Note: the PDK is modified. The flow below ran on ASAP7 with modified .lib files, in which the cells' delays, pin capacitances and power were randomly rescaled. The results are therefore not those of the original ASAP7. The other PDK files (.lef, .gds, wire RC) are unchanged.

File: config.mk
export PLATFORM = asap7
export DESIGN_NAME = uart_rx
export DESIGN_NICKNAME = d
export VERILOG_FILES = /design/src/rtl/uart_rx.sv
export SDC_FILE = /design/constraint.sdc
export NUM_CORES = 1
export LEC_CHECK = 0
export ABC_AREA = 1
export BC_NLDM_LIB_FILES = /design/modified/asap7sc7p5t_AO_RVT_FF_nldm_211120.lib /design/modified/asap7sc7p5t_INVBUF_RVT_FF_nldm_220122.lib /design/modified/asap7sc7p5t_OA_RVT_FF_nldm_211120.lib /design/modified/asap7sc7p5t_SIMPLE_RVT_FF_nldm_211120.lib /design/modified/asap7sc7p5t_SEQ_RVT_FF_nldm_220123.lib
export BUFFER_PORTS_ARGS = -buffer_cell BUFx2_ASAP7_75t_R
export CORE_ASPECT_RATIO = 2
export CORE_MARGIN = 1
export CORE_UTILIZATION = 55
export CORNER = BC
export CTS_CLUSTER_DIAMETER = 10
export DETAILED_ROUTE_END_ITERATION = 7
export GPL_TIMING_DRIVEN = 0
export PLACE_DENSITY = 0.8
export SYNTH_ARGS = -nofsm -noshare
export SYNTH_HDL_FRONTEND = slang
export SYNTH_SLANG_ARGS = --single-unit
File: constraint.sdc
# times in ps, capacitances in fF
create_clock -name clk_in -period 140 [get_ports clk_in]
set_input_delay 7 -clock clk_in [delete_from_list [all_inputs] [get_ports clk_in]]
set_output_delay 7 -clock clk_in [all_outputs]
set_load 5 [all_outputs]
File: src/rtl/uart_rx.sv
// uart_rx: 8N1 serial receiver with a 16x oversampling tick, mid-bit sampling,
// a single-entry holding register with acknowledge, and framing/overrun pulses.
module uart_rx #(
    parameter int unsigned CLK_FREQ = 50_000_000,
    parameter int unsigned BAUD     = 9600
) (
    input  logic       clk_in,
    input  logic       reset,
    input  logic       rx_in,
    input  logic       rd_ack,
    output logic [7:0] data_out,
    output logic       data_valid,
    output logic       frame_err,
    output logic       overrun,
    output logic       busy
);

    localparam int unsigned TICK_DIV = CLK_FREQ / (BAUD * 16);
    localparam int unsigned CNT_W    = (TICK_DIV >= 2) ? $clog2(TICK_DIV) : 1;
    localparam logic [CNT_W-1:0] TICK_MAX = CNT_W'(TICK_DIV - 1);

    if (TICK_DIV < 2) begin : g_div_check
        $error("uart_rx: CLK_FREQ / (BAUD*16) must be at least 2");
    end

    typedef enum logic [2:0] {
        StIdle,
        StStart,
        StData,
        StStop,
        StWaitHigh
    } state_e;

    state_e           r_state;
    logic             r_rx_meta;
    logic             r_rx_s;
    logic [CNT_W-1:0] r_tick_cnt;
    logic [3:0]       r_bit_tick;
    logic [2:0]       r_bit_idx;
    logic [7:0]       r_shift;
    logic [7:0]       r_data_out;
    logic             r_data_valid;
    logic             r_frame_err;
    logic             r_overrun;

    logic w_tick;
    logic w_start;

    assign w_tick  = (r_tick_cnt == TICK_MAX);
    // Start-edge detection; shared by the tick divider and the FSM so both realign together.
    assign w_start = (r_state == StIdle) && !r_rx_s;

    // Two-flop synchronizer for the asynchronous serial line (idles high).
    always_ff @(posedge clk_in) begin
        if (reset) begin
            r_rx_meta <= 1'b1;
            r_rx_s    <= 1'b1;
        end else begin
            r_rx_meta <= rx_in;
            r_rx_s    <= r_rx_meta;
        end
    end

    // 16x baud tick divider, phase-aligned to the detected start edge.
    always_ff @(posedge clk_in) begin
        if (reset) begin
            r_tick_cnt <= '0;
        end else if (w_start || w_tick) begin
            r_tick_cnt <= '0;
        end else begin
            r_tick_cnt <= r_tick_cnt + 1'b1;
        end
    end

    // Receive FSM with registered data/status outputs.
    always_ff @(posedge clk_in) begin
        if (reset) begin
            r_state      <= StIdle;
            r_bit_tick   <= 4'd0;
            r_bit_idx    <= 3'd0;
            r_shift      <= 8'h00;
            r_data_out   <= 8'h00;
            r_data_valid <= 1'b0;
            r_frame_err  <= 1'b0;
            r_overrun    <= 1'b0;
        end else begin
            r_frame_err <= 1'b0;
            r_overrun   <= 1'b0;
            // Acknowledge clears the holding register; a same-cycle delivery below overrides.
            if (rd_ack && r_data_valid) begin
                r_data_valid <= 1'b0;
            end

            unique case (r_state)
                StIdle: begin
                    if (!r_rx_s) begin
                        r_state    <= StStart;
                        r_bit_tick <= 4'd0;
                        r_bit_idx  <= 3'd0;
                    end
                end
                StStart: begin
                    if (w_tick) begin
                        if (r_bit_tick == 4'd7) begin
                            // Mid start bit: a high line means the edge was a glitch.
                            if (r_rx_s) begin
                                r_state <= StIdle;
                            end else begin
                                r_state    <= StData;
                                r_bit_tick <= 4'd0;
                            end
                        end else begin
                            r_bit_tick <= r_bit_tick + 4'd1;
                        end
                    end
                end
                StData: begin
                    if (w_tick) begin
                        r_bit_tick <= r_bit_tick + 4'd1;
                        if (r_bit_tick == 4'd15) begin
                            r_shift[r_bit_idx] <= r_rx_s;
                            r_bit_idx          <= r_bit_idx + 3'd1;
                            if (r_bit_idx == 3'd7) begin
                                r_state <= StStop;
                            end
                        end
                    end
                end
                StStop: begin
                    if (w_tick) begin
                        r_bit_tick <= r_bit_tick + 4'd1;
                        if (r_bit_tick == 4'd15) begin
                            if (r_rx_s) begin
                                r_state <= StIdle;
                                if (!r_data_valid || rd_ack) begin
                                    r_data_out   <= r_shift;
                                    r_data_valid <= 1'b1;
                                end else begin
                                    r_overrun <= 1'b1;
                                end
                            end else begin
                                r_frame_err <= 1'b1;
                                r_state     <= StWaitHigh;
                            end
                        end
                    end
                end
                StWaitHigh: begin
                    // Line stuck low (break): wait for it to recover before hunting a new start.
                    if (r_rx_s) begin
                        r_state <= StIdle;
                    end
                end
                default: begin
                    r_state <= StIdle;
                end
            endcase
        end
    end

    assign data_out   = r_data_out;
    assign data_valid = r_data_valid;
    assign frame_err  = r_frame_err;
    assign overrun    = r_overrun;
    assign busy       = (r_state != StIdle);

endmodule

File: asap7_excerpts/config.mk
# From asap7/config.mk (excerpt)
# The design's config.mk overrides what is set with ?=.
export DONT_USE_CELLS          = *x1p*_ASAP7* *xp*_ASAP7*
export DONT_USE_CELLS          += SDF* ICG*
export IO_PLACER_H             ?= M4
export IO_PLACER_V             ?= M5
export PLACE_DENSITY ?= 0.60
export MIN_ROUTING_LAYER       ?= M2
export MIN_CLK_ROUTING_LAYER   ?= M4
export MAX_ROUTING_LAYER       ?= M7
File: asap7_excerpts/tech.lef
# From asap7/lef/asap7_tech_1x_201209.lef (excerpt)
LAYER M2
  TYPE ROUTING ;
  DIRECTION HORIZONTAL ;
  WIDTH 0.018 ;
  PITCH 0.045 0.036 ;
END M2
LAYER M3
  TYPE ROUTING ;
  DIRECTION VERTICAL ;
  PITCH 0.036 ;
  WIDTH 0.018 ;
END M3
LAYER M4
  TYPE ROUTING ;
  DIRECTION HORIZONTAL ;
  PITCH 0.048 ;
  WIDTH 0.024 ;
END M4
LAYER M5
  TYPE ROUTING ;
  DIRECTION VERTICAL ;
  PITCH 0.048 ;
  WIDTH 0.024 ;
END M5
LAYER M6
  TYPE ROUTING ;
  DIRECTION HORIZONTAL ;
  PITCH 0.064 ;
  WIDTH 0.032 ;
END M6
LAYER M7
  TYPE ROUTING ;
  DIRECTION VERTICAL ;
  PITCH 0.064 ;
  WIDTH 0.032 ;
  TYPE ROUTING ;
  DIRECTION VERTICAL ;
END M7
# From asap7/lef/asap7sc7p5t_28_R_1x_220121a.lef (excerpt)
SITE asap7sc7p5t
  CLASS CORE ;
  SIZE 0.054 BY 0.270 ;
END asap7sc7p5t
File: asap7_excerpts/setRC.tcl
# From asap7/setRC.tcl (excerpt)
# kohm/um and fF/um, for estimates until the routed wires are extracted.
set_layer_rc -layer M2 -resistance 4.62311E-02 -capacitance 1.84542E-01
set_layer_rc -layer M3 -resistance 3.63251E-02 -capacitance 1.53955E-01
set_layer_rc -layer M4 -resistance 2.03083E-02 -capacitance 1.89434E-01
set_layer_rc -layer M5 -resistance 1.93005E-02 -capacitance 1.71593E-01
set_layer_rc -layer M6 -resistance 1.18619E-02 -capacitance 1.76146E-01
set_layer_rc -layer M7 -resistance 1.25311E-02 -capacitance 1.47030E-01
set_wire_rc -signal -resistance 3.23151E-02 -capacitance 1.73323E-01
set_wire_rc -clock -resistance 5.13971E-02 -capacitance 1.44549E-01
File: asap7_excerpts/modified/cells.lib
/* modified .lib: these are not the original PDK's values */
/* An excerpt, not the whole library; the values are the modified ones that the flow read. It holds,
   for a selection of cell families, the type with the most instances after synthesis of run 1. Some
   cells of the worst setup path after synthesis of run 1 are included. Some of that path's arcs
   have their delay table, with only the index points near the path's slews and loads. Further
   tables are examples, with their first few index points only. Units and nominal conditions, the
   same in each file, are given once. Everything else is left out. */
/* /design/modified/asap7sc7p5t_AO_RVT_FF_nldm_211120.lib (modified) */
library (asap7sc7p5t_AO_RVT_FF_nldm_211120) {
  delay_model : table_lookup;
  capacitive_load_unit (1,ff);
  leakage_power_unit : "1pW";
  time_unit : "1ps";
  voltage_unit : "1V";
  input_threshold_pct_fall : 50;
  input_threshold_pct_rise : 50;
  nom_voltage : 0.77;
  output_threshold_pct_fall : 50;
  output_threshold_pct_rise : 50;
  slew_lower_threshold_pct_fall : 10;
  slew_lower_threshold_pct_rise : 10;
  slew_upper_threshold_pct_fall : 90;
  slew_upper_threshold_pct_rise : 90;
  lu_table_template (delay_template_7x7_x1) {
    variable_1 : input_net_transition;
    variable_2 : total_output_net_capacitance;
  }
  cell (AOI21x1_ASAP7_75t_R) {
    area : 0.11664;
    leakage_power () {
      value : 139.771;
    }
    pin (Y) {
      direction : output;
      function : "(!A1 * !B) + (!A2 * !B)";
      max_capacitance : 23.04;
      timing () {
        related_pin : "A1";
        timing_sense : negative_unate;
        timing_type : combinational;
        cell_rise (delay_template_7x7_x1) {
          index_1 ("5, 10, 20");
          index_2 ("0.36, 0.72");
          values ( \
            "5.19228, 6.0938", \
            "6.01026, 7.01248", \
            "7.1294, 8.2834" \
          );
        }
      }
    }
    pin (A1) {
      direction : input;
      capacitance : 1.33897;
      rise_capacitance : 1.32114;
      fall_capacitance : 1.33897;
    }
    pin (A2) {
      direction : input;
      capacitance : 1.17695;
      rise_capacitance : 1.17595;
      fall_capacitance : 1.17695;
    }
    pin (B) {
      direction : input;
      capacitance : 1.34095;
      rise_capacitance : 1.34095;
      fall_capacitance : 1.33826;
    }
  }
}
/* /design/modified/asap7sc7p5t_INVBUF_RVT_FF_nldm_220122.lib (modified) */
library (asap7sc7p5t_INVBUF_RVT_FF_nldm_211120) {
  lu_table_template (delay_template_7x7_x1) {
    variable_1 : input_net_transition;
    variable_2 : total_output_net_capacitance;
  }
  power_lut_template (power_template_7x7_x1) {
    variable_1 : input_transition_time;
    variable_2 : total_output_net_capacitance;
  }
  cell (BUFx12f_ASAP7_75t_R) {
    area : 0.26244;
    pin (Y) {
      direction : output;
      function : "A";
      max_capacitance : 368.64;
      timing () {
        related_pin : "A";
        timing_sense : positive_unate;
        timing_type : combinational;
        cell_fall (delay_template_7x7_x1) {
          index_1 ("5, 10");
          index_2 ("5.76, 11.52, 23.04");
          values ( \
            "12.007, 13.7189, 16.5752", \
            "13.5777, 15.2909, 18.1689" \
          );
        }
      }
    }
    pin (A) {
      direction : input;
      capacitance : 2.86193;
      rise_capacitance : 2.86193;
      fall_capacitance : 2.8566;
    }
  }
  cell (BUFx2_ASAP7_75t_R) {
    area : 0.0729;
    leakage_power () {
      value : 124.379;
    }
    pin (Y) {
      direction : output;
      function : "A";
      max_capacitance : 92.16;
    }
    pin (A) {
      direction : input;
      capacitance : 0.634746;
      rise_capacitance : 0.634746;
      fall_capacitance : 0.634377;
    }
  }
  cell (INVx1_ASAP7_75t_R) {
    area : 0.04374;
    leakage_power () {
      value : 77.6266;
    }
    pin (Y) {
      direction : output;
      function : "!A";
      max_capacitance : 46.08;
      timing () {
        related_pin : "A";
        timing_sense : negative_unate;
        timing_type : combinational;
        cell_rise (delay_template_7x7_x1) {
          index_1 ("10, 20, 40");
          index_2 ("1.44, 2.88");
          values ( \
            "7.10565, 10.1964", \
            "9.35923, 13.0202", \
            "12.4628, 17.367" \
          );
        }
      }
      internal_power () {
        related_pin : "A";
        rise_power (power_template_7x7_x1) {
          index_1 ("5, 10, 20");
          index_2 ("0.72, 1.44, 2.88");
          values ( \
            "0.146747, 0.151136, 0.154737", \
            "0.141292, 0.143934, 0.146607", \
            "0.143198, 0.14423, 0.145091" \
          );
        }
      }
    }
    pin (A) {
      direction : input;
      capacitance : 0.916179;
      rise_capacitance : 0.916129;
      fall_capacitance : 0.916179;
    }
  }
}
/* /design/modified/asap7sc7p5t_OA_RVT_FF_nldm_211120.lib (modified) */
library (asap7sc7p5t_OA_RVT_FF_nldm_211120) {
  lu_table_template (delay_template_7x7_x1) {
    variable_1 : input_net_transition;
    variable_2 : total_output_net_capacitance;
  }
  cell (OAI21x1_ASAP7_75t_R) {
    area : 0.11664;
    leakage_power () {
      value : 157.508;
    }
    pin (Y) {
      direction : output;
      function : "(!A1 * !A2) + (!B)";
      max_capacitance : 46.08;
      timing () {
        related_pin : "A1";
        timing_sense : negative_unate;
        timing_type : combinational;
        cell_rise (delay_template_7x7_x1) {
          index_1 ("5, 10");
          index_2 ("0.72, 1.44, 2.88");
          values ( \
            "6.78545, 8.49064, 11.7898", \
            "8.12527, 9.80371, 13.113" \
          );
        }
      }
    }
    pin (A1) {
      direction : input;
      capacitance : 1.14007;
      rise_capacitance : 1.14007;
      fall_capacitance : 1.12693;
    }
    pin (A2) {
      direction : input;
      capacitance : 0.992606;
      rise_capacitance : 0.991401;
      fall_capacitance : 0.992606;
    }
    pin (B) {
      direction : input;
      capacitance : 1.26858;
      rise_capacitance : 1.26801;
      fall_capacitance : 1.26858;
    }
  }
}
/* /design/modified/asap7sc7p5t_SIMPLE_RVT_FF_nldm_211120.lib (modified) */
library (asap7sc7p5t_SIMPLE_RVT_FF_nldm_250407) {
  lu_table_template (delay_template_7x7) {
    variable_1 : input_net_transition;
    variable_2 : total_output_net_capacitance;
  }
  power_lut_template (power_template_7x7) {
    variable_1 : input_transition_time;
    variable_2 : total_output_net_capacitance;
  }
  cell (AND2x2_ASAP7_75t_R) {
    area : 0.08748;
    cell_leakage_power : 137.998;
    leakage_power () {
      value : 137.998;
    }
    pin (Y) {
      direction : output;
      function : "(A * B)";
      max_capacitance : 92.16;
    }
    pin (A) {
      direction : input;
      capacitance : 0.769117;
      rise_capacitance : 0.769117;
      fall_capacitance : 0.753761;
    }
    pin (B) {
      direction : input;
      capacitance : 0.784735;
      rise_capacitance : 0.783549;
      fall_capacitance : 0.784735;
    }
  }
  cell (AND2x4_ASAP7_75t_R) {
    area : 0.1458;
    pin (Y) {
      direction : output;
      function : "(A * B)";
      max_capacitance : 184.32;
      timing () {
        related_pin : "A";
        timing_sense : positive_unate;
        timing_type : combinational;
        cell_rise (delay_template_7x7) {
          index_1 ("5, 10, 20");
          index_2 ("2.88, 5.76, 11.52");
          values ( \
            "12.6016, 14.8253, 18.6635", \
            "13.4691, 15.6932, 19.5332", \
            "14.9835, 17.2207, 21.0884" \
          );
        }
      }
    }
    pin (A) {
      direction : input;
      capacitance : 1.53447;
      rise_capacitance : 1.53447;
      fall_capacitance : 1.50372;
    }
    pin (B) {
      direction : input;
      capacitance : 1.47873;
      rise_capacitance : 1.4761;
      fall_capacitance : 1.47873;
    }
  }
  cell (NAND2x1_ASAP7_75t_R) {
    area : 0.08748;
    cell_leakage_power : 165.762;
    leakage_power () {
      value : 165.762;
    }
    pin (Y) {
      direction : output;
      function : "(!A) + (!B)";
      max_capacitance : 46.08;
      timing () {
        related_pin : "B";
        timing_sense : negative_unate;
        timing_type : combinational;
        cell_rise (delay_template_7x7) {
          index_1 ("5, 10");
          index_2 ("1.44, 2.88");
          values ( \
            "7.564, 11.1723", \
            "9.02391, 12.6401" \
          );
        }
      }
    }
    pin (A) {
      direction : input;
      capacitance : 1.40267;
      rise_capacitance : 1.40267;
      fall_capacitance : 1.3589;
    }
    pin (B) {
      direction : input;
      capacitance : 1.40471;
      rise_capacitance : 1.40262;
      fall_capacitance : 1.40471;
    }
  }
  cell (NOR2x1_ASAP7_75t_R) {
    area : 0.08748;
    cell_leakage_power : 65.1395;
    leakage_power () {
      value : 65.1395;
    }
    pin (Y) {
      direction : output;
      function : "(!A * !B)";
      max_capacitance : 46.08;
      internal_power () {
        related_pin : "B";
        rise_power (power_template_7x7) {
          index_1 ("5, 10");
          index_2 ("0.72, 1.44, 2.88");
          values ( \
            "0.501188, 0.512771, 0.522086", \
            "0.488311, 0.497916, 0.510574" \
          );
        }
      }
    }
    pin (A) {
      direction : input;
      capacitance : 1.35091;
      rise_capacitance : 1.30541;
      fall_capacitance : 1.35091;
    }
    pin (B) {
      direction : input;
      capacitance : 1.3692;
      rise_capacitance : 1.3692;
      fall_capacitance : 1.36677;
    }
  }
  cell (NOR2x2_ASAP7_75t_R) {
    area : 0.1458;
    pin (Y) {
      direction : output;
      function : "(!A * !B)";
      max_capacitance : 92.16;
      timing () {
        related_pin : "B";
        timing_sense : negative_unate;
        timing_type : combinational;
        cell_rise (delay_template_7x7) {
          index_1 ("10, 20");
          index_2 ("1.44, 2.88");
          values ( \
            "4.189, 5.36453", \
            "5.18421, 6.74134" \
          );
        }
      }
    }
    pin (A) {
      direction : input;
      capacitance : 2.6143;
      rise_capacitance : 2.52809;
      fall_capacitance : 2.6143;
    }
    pin (B) {
      direction : input;
      capacitance : 2.76096;
      rise_capacitance : 2.76096;
      fall_capacitance : 2.75573;
    }
  }
  cell (OR3x2_ASAP7_75t_R) {
    area : 0.10206;
    pin (Y) {
      direction : output;
      function : "(A) + (B) + (C)";
      max_capacitance : 92.16;
      timing () {
        related_pin : "A";
        timing_sense : positive_unate;
        timing_type : combinational;
        cell_fall (delay_template_7x7) {
          index_1 ("10, 20, 40");
          index_2 ("1.44, 2.88");
          values ( \
            "16.7693, 18.8074", \
            "18.7648, 20.7985", \
            "22.5998, 24.6722" \
          );
        }
      }
    }
    pin (A) {
      direction : input;
      capacitance : 0.850942;
      rise_capacitance : 0.850942;
      fall_capacitance : 0.849597;
    }
    pin (B) {
      direction : input;
      capacitance : 0.797074;
      rise_capacitance : 0.78168;
      fall_capacitance : 0.797074;
    }
    pin (C) {
      direction : input;
      capacitance : 0.83643;
      rise_capacitance : 0.819478;
      fall_capacitance : 0.83643;
    }
  }
  cell (OR4x1_ASAP7_75t_R) {
    area : 0.10206;
    cell_leakage_power : 131.8;
    leakage_power () {
      value : 131.8;
    }
    pin (Y) {
      direction : output;
      function : "(A) + (B) + (C) + (D)";
      max_capacitance : 46.08;
    }
    pin (A) {
      direction : input;
      capacitance : 0.854009;
      rise_capacitance : 0.854009;
      fall_capacitance : 0.851994;
    }
    pin (B) {
      direction : input;
      capacitance : 0.797739;
      rise_capacitance : 0.782787;
      fall_capacitance : 0.797739;
    }
    pin (C) {
      direction : input;
      capacitance : 0.796034;
      rise_capacitance : 0.779566;
      fall_capacitance : 0.796034;
    }
    pin (D) {
      direction : input;
      capacitance : 0.819576;
      rise_capacitance : 0.801671;
      fall_capacitance : 0.819576;
    }
  }
  cell (XOR2x2_ASAP7_75t_R) {
    area : 0.16038;
    cell_leakage_power : 233.426;
    leakage_power () {
      value : 233.426;
    }
    pin (Y) {
      direction : output;
      function : "(A * !B) + (!A * B)";
      max_capacitance : 92.16;
      timing () {
        related_pin : "A";
        timing_sense : non_unate;
        timing_type : combinational;
        cell_rise (delay_template_7x7) {
          index_1 ("5, 10, 20");
          index_2 ("1.44, 2.88");
          values ( \
            "15.7255, 17.4855", \
            "16.7244, 18.4872", \
            "18.4616, 20.2259" \
          );
        }
      }
    }
    pin (A) {
      direction : input;
      capacitance : 1.41407;
      rise_capacitance : 1.30458;
      fall_capacitance : 1.41407;
    }
    pin (B) {
      direction : input;
      capacitance : 1.53607;
      rise_capacitance : 1.53607;
      fall_capacitance : 1.52678;
    }
  }
}
/* /design/modified/asap7sc7p5t_SEQ_RVT_FF_nldm_220123.lib (modified) */
library (asap7sc7p5t_SEQ_RVT_FF_nldm_220123) {
  lu_table_template (delay_template_7x7) {
    variable_1 : input_net_transition;
    variable_2 : total_output_net_capacitance;
  }
  power_lut_template (passive_power_template_7x1) {
    variable_1 : input_transition_time;
  }
  cell (DFFHQNx1_ASAP7_75t_R) {
    area : 0.2916;
    leakage_power () {
      value : 198.921;
    }
    pin (QN) {
      direction : output;
      function : "IQN";
      max_capacitance : 46.08;
      timing () {
        related_pin : "CLK";
        timing_sense : non_unate;
        timing_type : rising_edge;
        cell_fall (delay_template_7x7) {
          index_1 ("5, 10, 20");
          index_2 ("5.76, 11.52, 23.04");
          values ( \
            "35.8021, 46.2942, 65.647", \
            "36.8873, 47.369, 66.7333", \
            "38.8134, 49.3166, 68.6603" \
          );
        }
      }
    }
    pin (CLK) {
      direction : input;
      capacitance : 0.579431;
      rise_capacitance : 0.574368;
      fall_capacitance : 0.579431;
      internal_power () {
        when : "(!D * !QN)";
        fall_power (passive_power_template_7x1) {
          index_1 ("5, 10");
          values ( \
            "0.642345, 0.63716" \
          );
        }
      }
    }
    pin (D) {
      direction : input;
      capacitance : 0.689698;
      rise_capacitance : 0.689698;
      fall_capacitance : 0.687374;
    }
    ff (IQN,IQNN) {
      clocked_on : "CLK";
      next_state : "!D";
    }
  }
}
The following results are with the modified .lib, not the original.
Yosys cells after proc, flatten, opt, wreduce, memory -nomap -nowiden --
Index checks and enable logic that the tools add are counted.
Operators by class: muxes and demuxes 32, eq/ne operators 18, order comparisons 2, bitwise gates (word level) 4, reductions and logical operators 20, add/subtract/negate cells 3
Operators by type and width (count):
- 3-bit two-way mux | 13
- 2-bit != test (second input constant) | 9
- 4-bit two-way mux | 4
- 3-bit case mux with 5 select lines | 1
- 4-bit case mux with 3 select lines | 1
- 9-bit by 1-bit adder with 9-bit output (second input constant) | 1
- 9-bit equality test (second input constant) | 1
- 1-bit two-way mux | 9
- 9-bit AND reduction | 1
- 8-bit bitwise mux | 1
- 3-bit by 2-bit equality test with 1-bit output (second input constant) | 2
- 3-bit equality test (second input constant) | 2
- 3-bit case mux with 2 select lines | 1
- 3-bit AND reduction | 2
- 3-bit nonzero test | 2
- 5-bit AND reduction | 1
- 5-bit OR reduction | 1
- 4-bit by 1-bit adder with 4-bit output (second input constant) | 1
- 4-bit by 3-bit equality test with 1-bit output (second input constant) | 1
- 4-bit equality test (second input constant) | 1
- 3-bit by 4-bit less-than comparator with 1-bit output (second input constant) | 1
- 1-bit inverter | 4
- 4-bit AND reduction | 1
- 2-bit OR reduction | 2
- 12 further kinds | 16
Word-level totals: register bits after elaboration 40, output and inout port bits 12

Depth between registers and ports, before layout --
Gate-level depths: netlist of run 1.
word-level depth 7, gate-level depth with buffers 11

Worst setup path after synthesis of run 1 --
No wires, ideal clock.
path type register -> register, from register r_tick_cnt[4], to register r_tick_cnt[4], stages on the path, launching flop included 9, buffers on the path 1, data arrival time 132.9 ps, setup time 10.6 ps, required time 129.4 ps, clock period less this slack 143.5 ps, path slack -3.5 ps, cells stage by stage DFFHQNx1 -> INVx1 -> NOR2x1 -> NAND2x1 -> NOR3x1 -> OR3x2 -> BUFx12f -> NOR2x2 -> AND2x4
On the way: cells in the longest elaborated chain, start to end 3, elaborated cells on any way between the ends 4, those cells by class 1 x add/sub; 1 x eq/ne; 2 x reduce/logical
RTL lines:
- start: declaration | line 37 | logic [CNT_W-1:0] r_tick_cnt;
- start signal: assignment | line 71 | r_tick_cnt <= r_tick_cnt + 1'b1;
- parallel branches: the longest is 3 deep, another holds 9-bit by 1-bit adder with 9-bit output
Several ways; the timed one is not identified. A chain may end at the register's enable or synchronous reset.

Final worst setup path of run 1 --
from register r_state[2], to register r_state[0]
On the way: cells in the longest elaborated chain, start to end 3, elaborated cells on any way between the ends 16, those cells by class 13 x eq/ne; 1 x mux; 2 x reduce/logical
RTL lines:
- start: declaration | line 34 | state_e r_state;
- start signal: assignment | line 78 | r_state <= StIdle;
- start signal: assignment | line 97 | r_state <= StStart;
- start signal: assignment | line 107 | r_state <= StIdle;
- 3-bit by 2-bit equality test with 1-bit output (tied with other cells) | line 94 | unique case (r_state)
- 2-bit != test (no line)
- 9-bit AND reduction (no line)
Several ways; a longest one is shown, not always the timed one.

Use of the excerpt's cells after synthesis of run 1 --
Instances and area:
- NOR2x1 | count 76, total area 6.648 sq um
- INVx1 | count 47, total area 2.056 sq um
- DFFHQNx1 | count 40, total area 11.664 sq um
- NAND2x1 | count 14, total area 1.225 sq um
- OAI21x1 | count 8, total area 0.933 sq um
- NOR2x2 | count 7, total area 1.021 sq um
- AND2x2 | count 6, total area 0.525 sq um
- BUFx2 | count 6, total area 0.437 sq um
- AOI21x1 | count 5, total area 0.583 sq um
- BUFx12f | count 3, total area 0.787 sq um
- XOR2x2 | count 3, total area 0.481 sq um
- OR4x1 | count 2, total area 0.204 sq um
- AND2x4 | count 1, total area 0.146 sq um
- OR3x2 | count 1, total area 0.102 sq um
- other types (18) | count 106, total area 14.988 sq um
- total | count 325, total area 41.801 sq um

Slew, load and delay along the worst setup path after synthesis of run 1 --
No wires, ideal clock.
Launch: path type register -> register, launch clock arrival 0.0 ps
Arcs:
- DFFHQNx1 | arc CLK->QN, edge in and out rise->fall, input slew 0.0 ps, output load 6.65 fF, cell delay 36.3 ps
- INVx1 | arc A->Y, edge in and out fall->rise, input slew 30.0 ps, output load 2.61 fF, cell delay 14.4 ps
- NOR2x1 | arc A->Y, edge in and out rise->fall, input slew 18.2 ps, output load 1.40 fF, cell delay 7.0 ps
- NAND2x1 | arc B->Y, edge in and out fall->rise, input slew 7.7 ps, output load 1.78 fF, cell delay 9.2 ps
- NOR3x1 | arc A->Y, edge in and out rise->fall, input slew 14.9 ps, output load 6.39 fF, cell delay 13.1 ps
- OR3x2 | arc A->Y, edge in and out fall->fall, input slew 22.8 ps, output load 2.86 fF, cell delay 21.3 ps
- BUFx12f | arc A->Y, edge in and out fall->fall, input slew 9.8 ps, output load 15.58 fF, cell delay 16.2 ps
- NOR2x2 | arc B->Y, edge in and out fall->rise, input slew 11.2 ps, output load 1.53 fF, cell delay 4.4 ps
- AND2x4 | arc A->Y, edge in and out rise->rise, input slew 5.4 ps, output load 0.69 fF, cell delay 11.0 ps
At the end point: data arrival time 132.9 ps, required time 129.4 ps, path slack -3.5 ps

The following results are with the modified .lib, not the original.
==> results of run 1 <==
## final cells by class
type,instances,area (um^2)
multi-input combinational,208,25.50
fill,393,23.34
sequential,40,11.71
timing repair buffer,57,5.147
inverter,61,3.106
tap,90,2.624
buffer,15,1.997
clock buffer,6,0.5832
clock inverter,2,0.1312
## cells in the mapped netlist
| cell | n | share of area |
|---|---|---|
| NOR2x1 | 76 | 0.16 |
| NOR3x1 | 56 | 0.21 |
| INVx1 | 47 | 0.049 |
| DFFHQNx1 | 40 | 0.28 |
| NAND2x1 | 14 | 0.029 |
| INVx2 | 8 | 0.011 |
| OAI21x1 | 8 | 0.022 |
| NOR2x2 | 7 | 0.024 |
| AND2x2 | 6 | 0.013 |
| AND3x1 | 6 | 0.013 |
| BUFx2 | 6 | 0.010 |
| AO21x1 | 5 | 0.010 |
| AOI21x1 | 5 | 0.014 |
| INVx3 | 4 | 0.0070 |
| OA21x2 | 4 | 0.0098 |
| BUFx12f | 3 | 0.019 |
| BUFx4f | 3 | 0.0084 |
| BUFx6f | 3 | 0.010 |
| NAND2x2 | 3 | 0.010 |
| NAND3x2 | 3 | 0.021 |
| NOR3x2 | 3 | 0.021 |
| XOR2x2 | 3 | 0.012 |
| BUFx3 | 2 | 0.0042 |
| OR4x1 | 2 | 0.0049 |
| AND2x4 | 1 | 0.0035 |
| AND4x1 | 1 | 0.0024 |
| BUFx8 | 1 | 0.0042 |
| INVx4 | 1 | 0.0021 |
| INVx6 | 1 | 0.0028 |
| OR2x2 | 1 | 0.0021 |
| OR3x2 | 1 | 0.0024 |
| XNOR2x2 | 1 | 0.0038 |
## registers in the layout, summed over array words and instances (netlist names)
| name | count |
|---|---|
| r_shift | 8 |
| r_rx_s | 1 |
| r_tick_cnt | 9 |
| data_valid | 1 |
| overrun | 1 |
| frame_err | 1 |
| r_state | 3 |
| r_bit_idx | 3 |
| data_out | 8 |
| r_bit_tick | 4 |
| r_rx_meta | 1 |
## worst max-delay path: stages, from the launching register on
cell and delay, ps:
DFFHQNx1 29, BUFx12 20, NAND2x2 8, BUFx3 15, NOR2x1 7, INVx2 7, NOR2x1 5, NOR2x1 5
NAND2x1 8, NOR2x1 10, AND2x2 16, NOR2x1 4
## per-layer routing
metal | wire length (um) | vias up
M1 | - | 1114
M2 | 222 | 1376
M3 | 446 | 46
M4 | 20 | 11
M5 | 16 | 0
M6 | 0 | 0
M7 | 0 | -
## cells by family (layout without fill, tap and decap cells)
logic type	count (synthesis)	count (layout)	share of synthesized area
AOI/OAI and AO/OA	22	22	0.05651
DFF	40	40	0.2790
buffers and inverters	79	141	0.1287
and+or+nand+nor	180	182	0.5204
xor gates and xnor gates	4	4	0.01535
## where the power goes
part           internal, mW  switching, mW
logic                 0.263          0.474
registers             0.414         0.0138
clock network         0.112          0.165
## cell usage in the layout (no fill, tap or decap), drive strengths merged
cell type  count
AND4           1
BUF           78
OAI21          8
INV           63
OA21           4
NAND3          4
AO21           5
OR4            2
AOI21          5
NOR2          84
DFFHQN        40
XOR2           3
OR2            1
NAND2         17
NOR3          59
XNOR2          1
AND2           7
OR3            1
AND3           6
## final timing paths
check / from / end / cells past startpoint
min: rd_ack / data_out[7]$_SDFFE_PP0P_ / 5
max: r_state[2]$_SDFFE_PP0P_ / r_state[0]$_SDFFE_PP0P_ / 11
max reg2reg: r_state[2]$_SDFFE_PP0P_ / r_state[0]$_SDFFE_PP0P_ / 11
min reg2reg: r_tick_cnt[0]$_SDFF_PP0_ / r_tick_cnt[0]$_SDFF_PP0_ / 2
## what timing repair did
| item | in CTS | in global routing |
|---|---|---|
| setup endpoints to repair | 22 | 34 |
| resized for setup | 15 | 10 |
| setup buffers | 18 | 17 |
| hold buffers | 8 | 0 |
| endpoints found under the hold margin | 12 | 0 |
| cloned | 2 | 0 |
| pin swaps | 9 | 18 |
==> results.cfg, run 1 <==
[global_routing]
grt_pass1_vias = 2573
grt_overflow = 0
m4_usage = 0.01521
grt_max_degree = 13
grt.busiest_layer = M3
global_route.usage.m2 = 0.1340
gr-usage-all-layers = 0.07917
grtUsagem3 = 0.2006
grt_first_pass_wirelength_um = 1172

[floorplanning]
die_area_um2 = 117.0
coreArea_um2 = 74.14
rows = 45
pin_count = 16
initial_core_util = 0.5638
die_w_um = 8.164
die_y_um = 14.33

[critical_path]
cp_max_fo = 5
critPathKind = flop to flop
crit_arrival_ps = 182
critPathLaunchType = flop
crit_required_ps = 178
r2r_setup_slack_ps = -4
endpoint_kind = flop

[sta]
hold_slack_ps = 1.487
period_share = 1.029
tightest_slew_ps = 62.52
fmax_mhz = 6939
period_minus_slack_ps = 144.1
slew_headroom = 0.8046
grt_setup_unrepaired = true
finalSetupViolations = 10
setup_slack_ps = -4.116
drv_slew = 0
fin_skew_ps = 2.982
finalHoldViolations = 0
final.setup.tns_ps = -19.74

[clock_network]
tritoncts = done
cts-root-buf = BUFx4
cts_max_path_buffers = 2
clk_latency_ps = 43
cts_made_buffers = 5
clk_pin_slew_ps = 20
cts-htree-levels = 2
cts.sink_count = 40

[route]
drtIter0Drc = 34
first_pass_iters = 2
avgRoutedWirePerCell_um = 1.472
num_vias = 2547
via_per_inst = 5.317
ant_nets = 0
routed_wl_um = 705
drcViolationCount = 0

[synthesis]
syn_area_um2 = 41.80
syn-num-nets = 329
ys_seq_area_frac = 0.2790
ys_ff_latch = 40
yosys_warnings = 1
synth_cells = 325
synthDistinctLibCells = 32
postSynthAreaPerCell_um2 = 0.1286

[placement]
numPortBuffers = 14
placed_cell_area_um2 = 45.46
post-place-ws_ps = -9.311
dp_cells = 429
place_congestion = 0.4898
dp_hpwl_um = 517.3

[cells_and_area]
fin_util = 0.6852
final_nets = 392
fin_area_um2 = 50.80
layout-drive-gt1-share = 0.3599
diodes = 0
fin_cells = 479
synthToLayoutAreaGrowth_pct = 21.52

[status]
outcome = complete, but fails checks
violations = setup timing

[power]
power_mw = 1.441
leakagePower_nw = 50.57
p_per_area_nw_per_um2 = 28370
peakVddDrop_mv = 6.299

[flow_run]
drv_cap = 0

[hold_path]
hp-class = input port to flop
No activity file was read; power rests on OpenSTA's default activity.
==> inputs of run 2 (changes only) <==
Settings changed: CORE_UTILIZATION 55 to 26, PLACE_DENSITY 0.8 to 0.46.
The following results are with the modified .lib, not the original.
==> results.cfg, run 2 (synthesized netlist as in run 1, its figures left out) <==
[critical_path]
crit_required_ps = 133
r2r_setup_slack_ps = 1
endpoint_kind = output pin
endpoint = busy
cp_max_fo = 7
ff2ff_path_depth = 11
critPathKind = flop to output pin
crit_arrival_ps = 134
startpoint = r_state[1]$_SDFFE_PP0P_
critPathLaunchType = flop
r2r_start = r_state[2]$_SDFFE_PP0P_
timing.rr.end = r_state[0]$_SDFFE_PP0P_

[floorplanning]
coreArea_um2 = 158.8
pin_count = 16
rows = 66
initial_core_util = 0.2633
die_area_um2 = 218.5
die_w_um = 10.97
die_y_um = 19.93

[route]
avgRoutedWirePerCell_um = 1.307
first_pass_iters = 2
drcViolationCount = 0
num_vias = 2434
drtIter0Drc = 32
routed_wl_um = 668
ant_nets = 0
via_per_inst = 4.763

[cells_and_area]
final_common_cell = NOR2x1
diodes = 0
layout-drive-gt1-share = 0.3509
fin_area_um2 = 51.37
synthToLayoutAreaGrowth_pct = 22.88
n_fill_cell = 791
largest-register = r_tick_cnt
final_nets = 382
largest_reg_flops = 9
fin_cells = 511
layout_common_cells = NOR2x1, NOR3x1, INVx1

[clock_network]
clk_pin_slew_ps = 21
cts_made_buffers = 5
cts-htree-levels = 2
cts-root-buf = BUFx4
cts.sink_count = 40
cts_max_path_buffers = 2
clk_latency_ps = 44
tritoncts = done

[sta]
hold_slack_ps = 0.7548
setup_slack_ps = -0.7490
fmax_mhz = 7105
finalHoldViolations = 0
finalSetupViolations = 1
slew_headroom = 0.8087
period_share = 1.005
final.setup.tns_ps = -0.7490
drv_slew = 0
period_minus_slack_ps = 140.7
tightest_slew_ps = 61.21
fin_skew_ps = 3.619
grt_setup_unrepaired = true

[placement]
dp_hpwl_um = 507.8
numPortBuffers = 14
placed_cell_area_um2 = 46.69
place_congestion = 0.4987
dp_cells = 471

[power]
leakagePower_nw = 49.26
peakVddDrop_mv = 6.304
power_mw = 1.456
p_per_area_nw_per_um2 = 28350

[global_routing]
gr-usage-all-layers = 0.04029
grt_first_pass_wirelength_um = 1109
grt_pass1_vias = 2336
grt_max_degree = 13
grt_overflow = 0

[flow_run]
drv_cap = 0

[status]
outcome = complete, but fails checks
violations = setup timing

[hold_path]
hp-class = input port to flop
[run 2: cell types whose count changed in the layout (fill, tap and decap cells not counted), sizes merged]
| cell | delta |
|---|---|
| BUF | -7 |
| INV | -1 |
| NAND3 | -1 |
| NOR2 | -1 |
[run 2: final cells by class]
type                    count  area (um^2)  share of cell area
plain buffers              13        1.706             0.03321
clock buffers               7       0.7436             0.01448
clock inverters             1      0.07290            0.001419
inverters                  61        3.091             0.06018
multi-input cells         206        25.27              0.4919
flip-flops and latches     40        11.72              0.2282
well taps                 132        3.849             0.07494
repair buffers             51        4.913             0.09566
[run 2: per-layer routing]
layer | up-vias | routed length, um | global-route usage
M7 | - | 0 | 0
M6 | 0 | 0 | 0
M5 | 0 | 14 | 0.01360
M4 | 12 | 26 | 0.01114
M3 | 43 | 330 | 0.08033
M2 | 1286 | 296 | 0.09043
M1 | 1093 | - | -
[run 2: what timing repair did]
item	in CTS	in global routing
setup endpoints to repair	22	27
gates resized for setup	14	13
endpoints found under the hold margin	18	0
setup buffers	17	12
pin swaps	10	12
hold buffers	8	0
[run 2: how the worst min path moves through the flow]
stage,start,to,depth (start not counted)
after global placement,rx_in,r_rx_meta$_SDFF_PP1_,3
after detailed placement,rx_in,r_rx_meta$_SDFF_PP1_,3
after floorplan,rx_in,r_rx_meta$_SDFF_PP1_,2
after CTS,rd_ack,data_out[6]$_SDFFE_PP0P_,5
after global routing,rd_ack,data_out[5]$_SDFFE_PP0P_,5
final,rd_ack,data_out[5]$_SDFFE_PP0P_,5
[run 2: where the power goes]
group          switching (mW)  internal (mW)  leakage, nW  total, mW
registers              0.0195          0.414         8.85      0.433
clock network           0.168          0.137        0.909      0.305
logic                   0.465          0.253         39.5      0.718
[run 2: metrics by stage]
stage	utilization	worst slack (ps)
final	0.3235	-0.7490
after CTS	0.3134	-3.032
after detailed placement	0.2940	-9.699
after floorplan	-	0.04922
after global routing	0.3235	-6.205
after global placement	0.2940	-9.960
[run 2: critical path, stage by stage, from the launching register on]
cell and delay, ps:
DFFHQNx1 29, BUFx6f 19, NAND2x2 14, NOR2x2 7, INVx4 6, BUFx6f 13
==> inputs of run 3 (changes only) <==
Settings changed: PLACE_DENSITY 0.46 to 0.45, RECOVER_POWER from default to 100, SETUP_SLACK_MARGIN from default to 5.0.
Clock period 140 ps to 170 ps, I/O delays scaled along.
The following results are with the modified .lib, not the original.
==> results.cfg, run 3 (synthesized netlist as in run 1, its figures left out) <==
[clock_network]
cts-root-buf = BUFx4
cts_hold_buf = 7
cts_max_path_buffers = 2
tritoncts = done
cts_resized = 0
clk_latency_ps = 43
cts_setup_buffers = 0
cts.sink_count = 40
clk_pin_slew_ps = 20
cts-htree-levels = 2
cts_made_buffers = 5

[cells_and_area]
fin_cells = 486
largest-register = r_tick_cnt
largest_reg_flops = 9
n_fill_cell = 765
fin_util = 0.2995
final_nets = 357
fin_area_um2 = 47.56
final_common_cell = NOR2x1
diodes = 0
synthToLayoutAreaGrowth_pct = 13.78
layout_common_cells = NOR2x1, NOR3x1, INVx1
layout-drive-gt1-share = 0.2542

[route]
num_vias = 2317
first_pass_iters = 3
routed_wl_um = 637
avgRoutedWirePerCell_um = 1.311
m3_length_um = 313
m4_length_um = 22
via_per_inst = 4.767
drcViolationCount = 0
drtIter0Drc = 25
ant_nets = 0
wl_m2_um = 288

[critical_path]
r2r_start = r_bit_tick[2]$_SDFFE_PP0P_
crit_required_ps = 209
slowest_stage = DFFHQNx1
endpoint_kind = flop
cpMostUsedCell = NOR2x1
critPathKind = flop to flop
crit_family = simple AND/OR/NAND/NOR gates
crit_arrival_ps = 194
cp_cell_sequence = BUFx2 > NOR3x2 > INVx3 > NOR2x2 > INVx1 > NOR3x1 > NOR2x1 > NOR2x1 > NOR2x1 > NOR2x1 > NOR2x1
path_buf_inv = 3
critPathMaxStageDelay_ps = 27
cp_max_fo = 8
startpoint = r_bit_tick[2]$_SDFFE_PP0P_
critPathLaunchType = flop

[hold_path]
hp-class = input port to flop
hp-start = rd_ack

[sta]
drv_slew = 0
period_share = 0.9116
setup_slack_ps = 15.02
fin_skew_ps = 2.933
tightest_slew_ps = 64.34
grt_setup_unrepaired = false
fmax_mhz = 6452
hold_slack_ps = 2.626
finalSetupViolations = 0
slew_headroom = 0.7989
period_minus_slack_ps = 155.0
final.setup.tns_ps = 0
finalHoldViolations = 0

[global_routing]
grt_max_degree = 13
grt_first_pass_wirelength_um = 1066
gr-usage-all-layers = 0.03874
grt_pass1_vias = 2200
grt_overflow = 0

[floorplanning]
die_w_um = 10.97
die_y_um = 19.93
pin_count = 16
coreArea_um2 = 158.8
rows = 66
die_area_um2 = 218.5
initial_core_util = 0.2633

[power]
peakVddDrop_mv = 3.844
p_per_area_nw_per_um2 = 22910
power_mw = 1.089
leakagePower_nw = 41.36

[flow_run]
drv_cap = 0

[placement]
placed_cell_area_um2 = 46.67
post-place-ws_ps = 14.78
place_congestion = 0.5024
dp_hpwl_um = 503
numPortBuffers = 14
dp_cells = 471

[status]
outcome = finished, final reports clean
==> run 3: layout make-up <==
class	instances	area [um^2]	share of cell area
tap	132	3.849	0.08093
clock buffer	6	0.5832	0.01226
clock inverter	2	0.1312	0.002759
inverter	61	2.989	0.06284
sequential	40	11.66	0.2452
multi-input combinational	206	24.51	0.5153
timing repair buffer	21	1.531	0.03219
buffer	18	2.304	0.04844
==> run 3: routing by layer <==
layer  vias up  share of wire  GRT usage
M4           8          0.035    0.01077
M6           0              0          0
M5           0          0.019    0.01322
M1        1043              -          -
M3          38           0.49    0.07589
M2        1228           0.45    0.08826
M7           -              0          0
==> run 3: path summary, 6_finish.rpt <==
| path | endpoint | slack [ps] | cells after the start |
|---|---|---|---|
| setup / recovery | r_bit_idx[2]$_SDFFE_PP0P_ | 15 | 11 |
| hold / removal | data_out[5]$_SDFFE_PP0P_ | 3 | 5 |
| setup reg to reg | r_bit_idx[2]$_SDFFE_PP0P_ | 15 | 11 |
| hold reg to reg | r_tick_cnt[1]$_SDFF_PP0_ | 31 | 2 |
==> run 3: report_power, final <==
group          internal [mW]  switching [mW]  total, mW
sequential             0.340          0.0106      0.351
combinational          0.154           0.356      0.509
clock                 0.0919           0.137      0.229
total                  0.586           0.504       1.09
==> run 3: worst min-delay path: cells and delay by family <==
kind,cells,cell delay (ps)
buffers and inverters,2,22
AND/OR/NAND/NOR,3,22
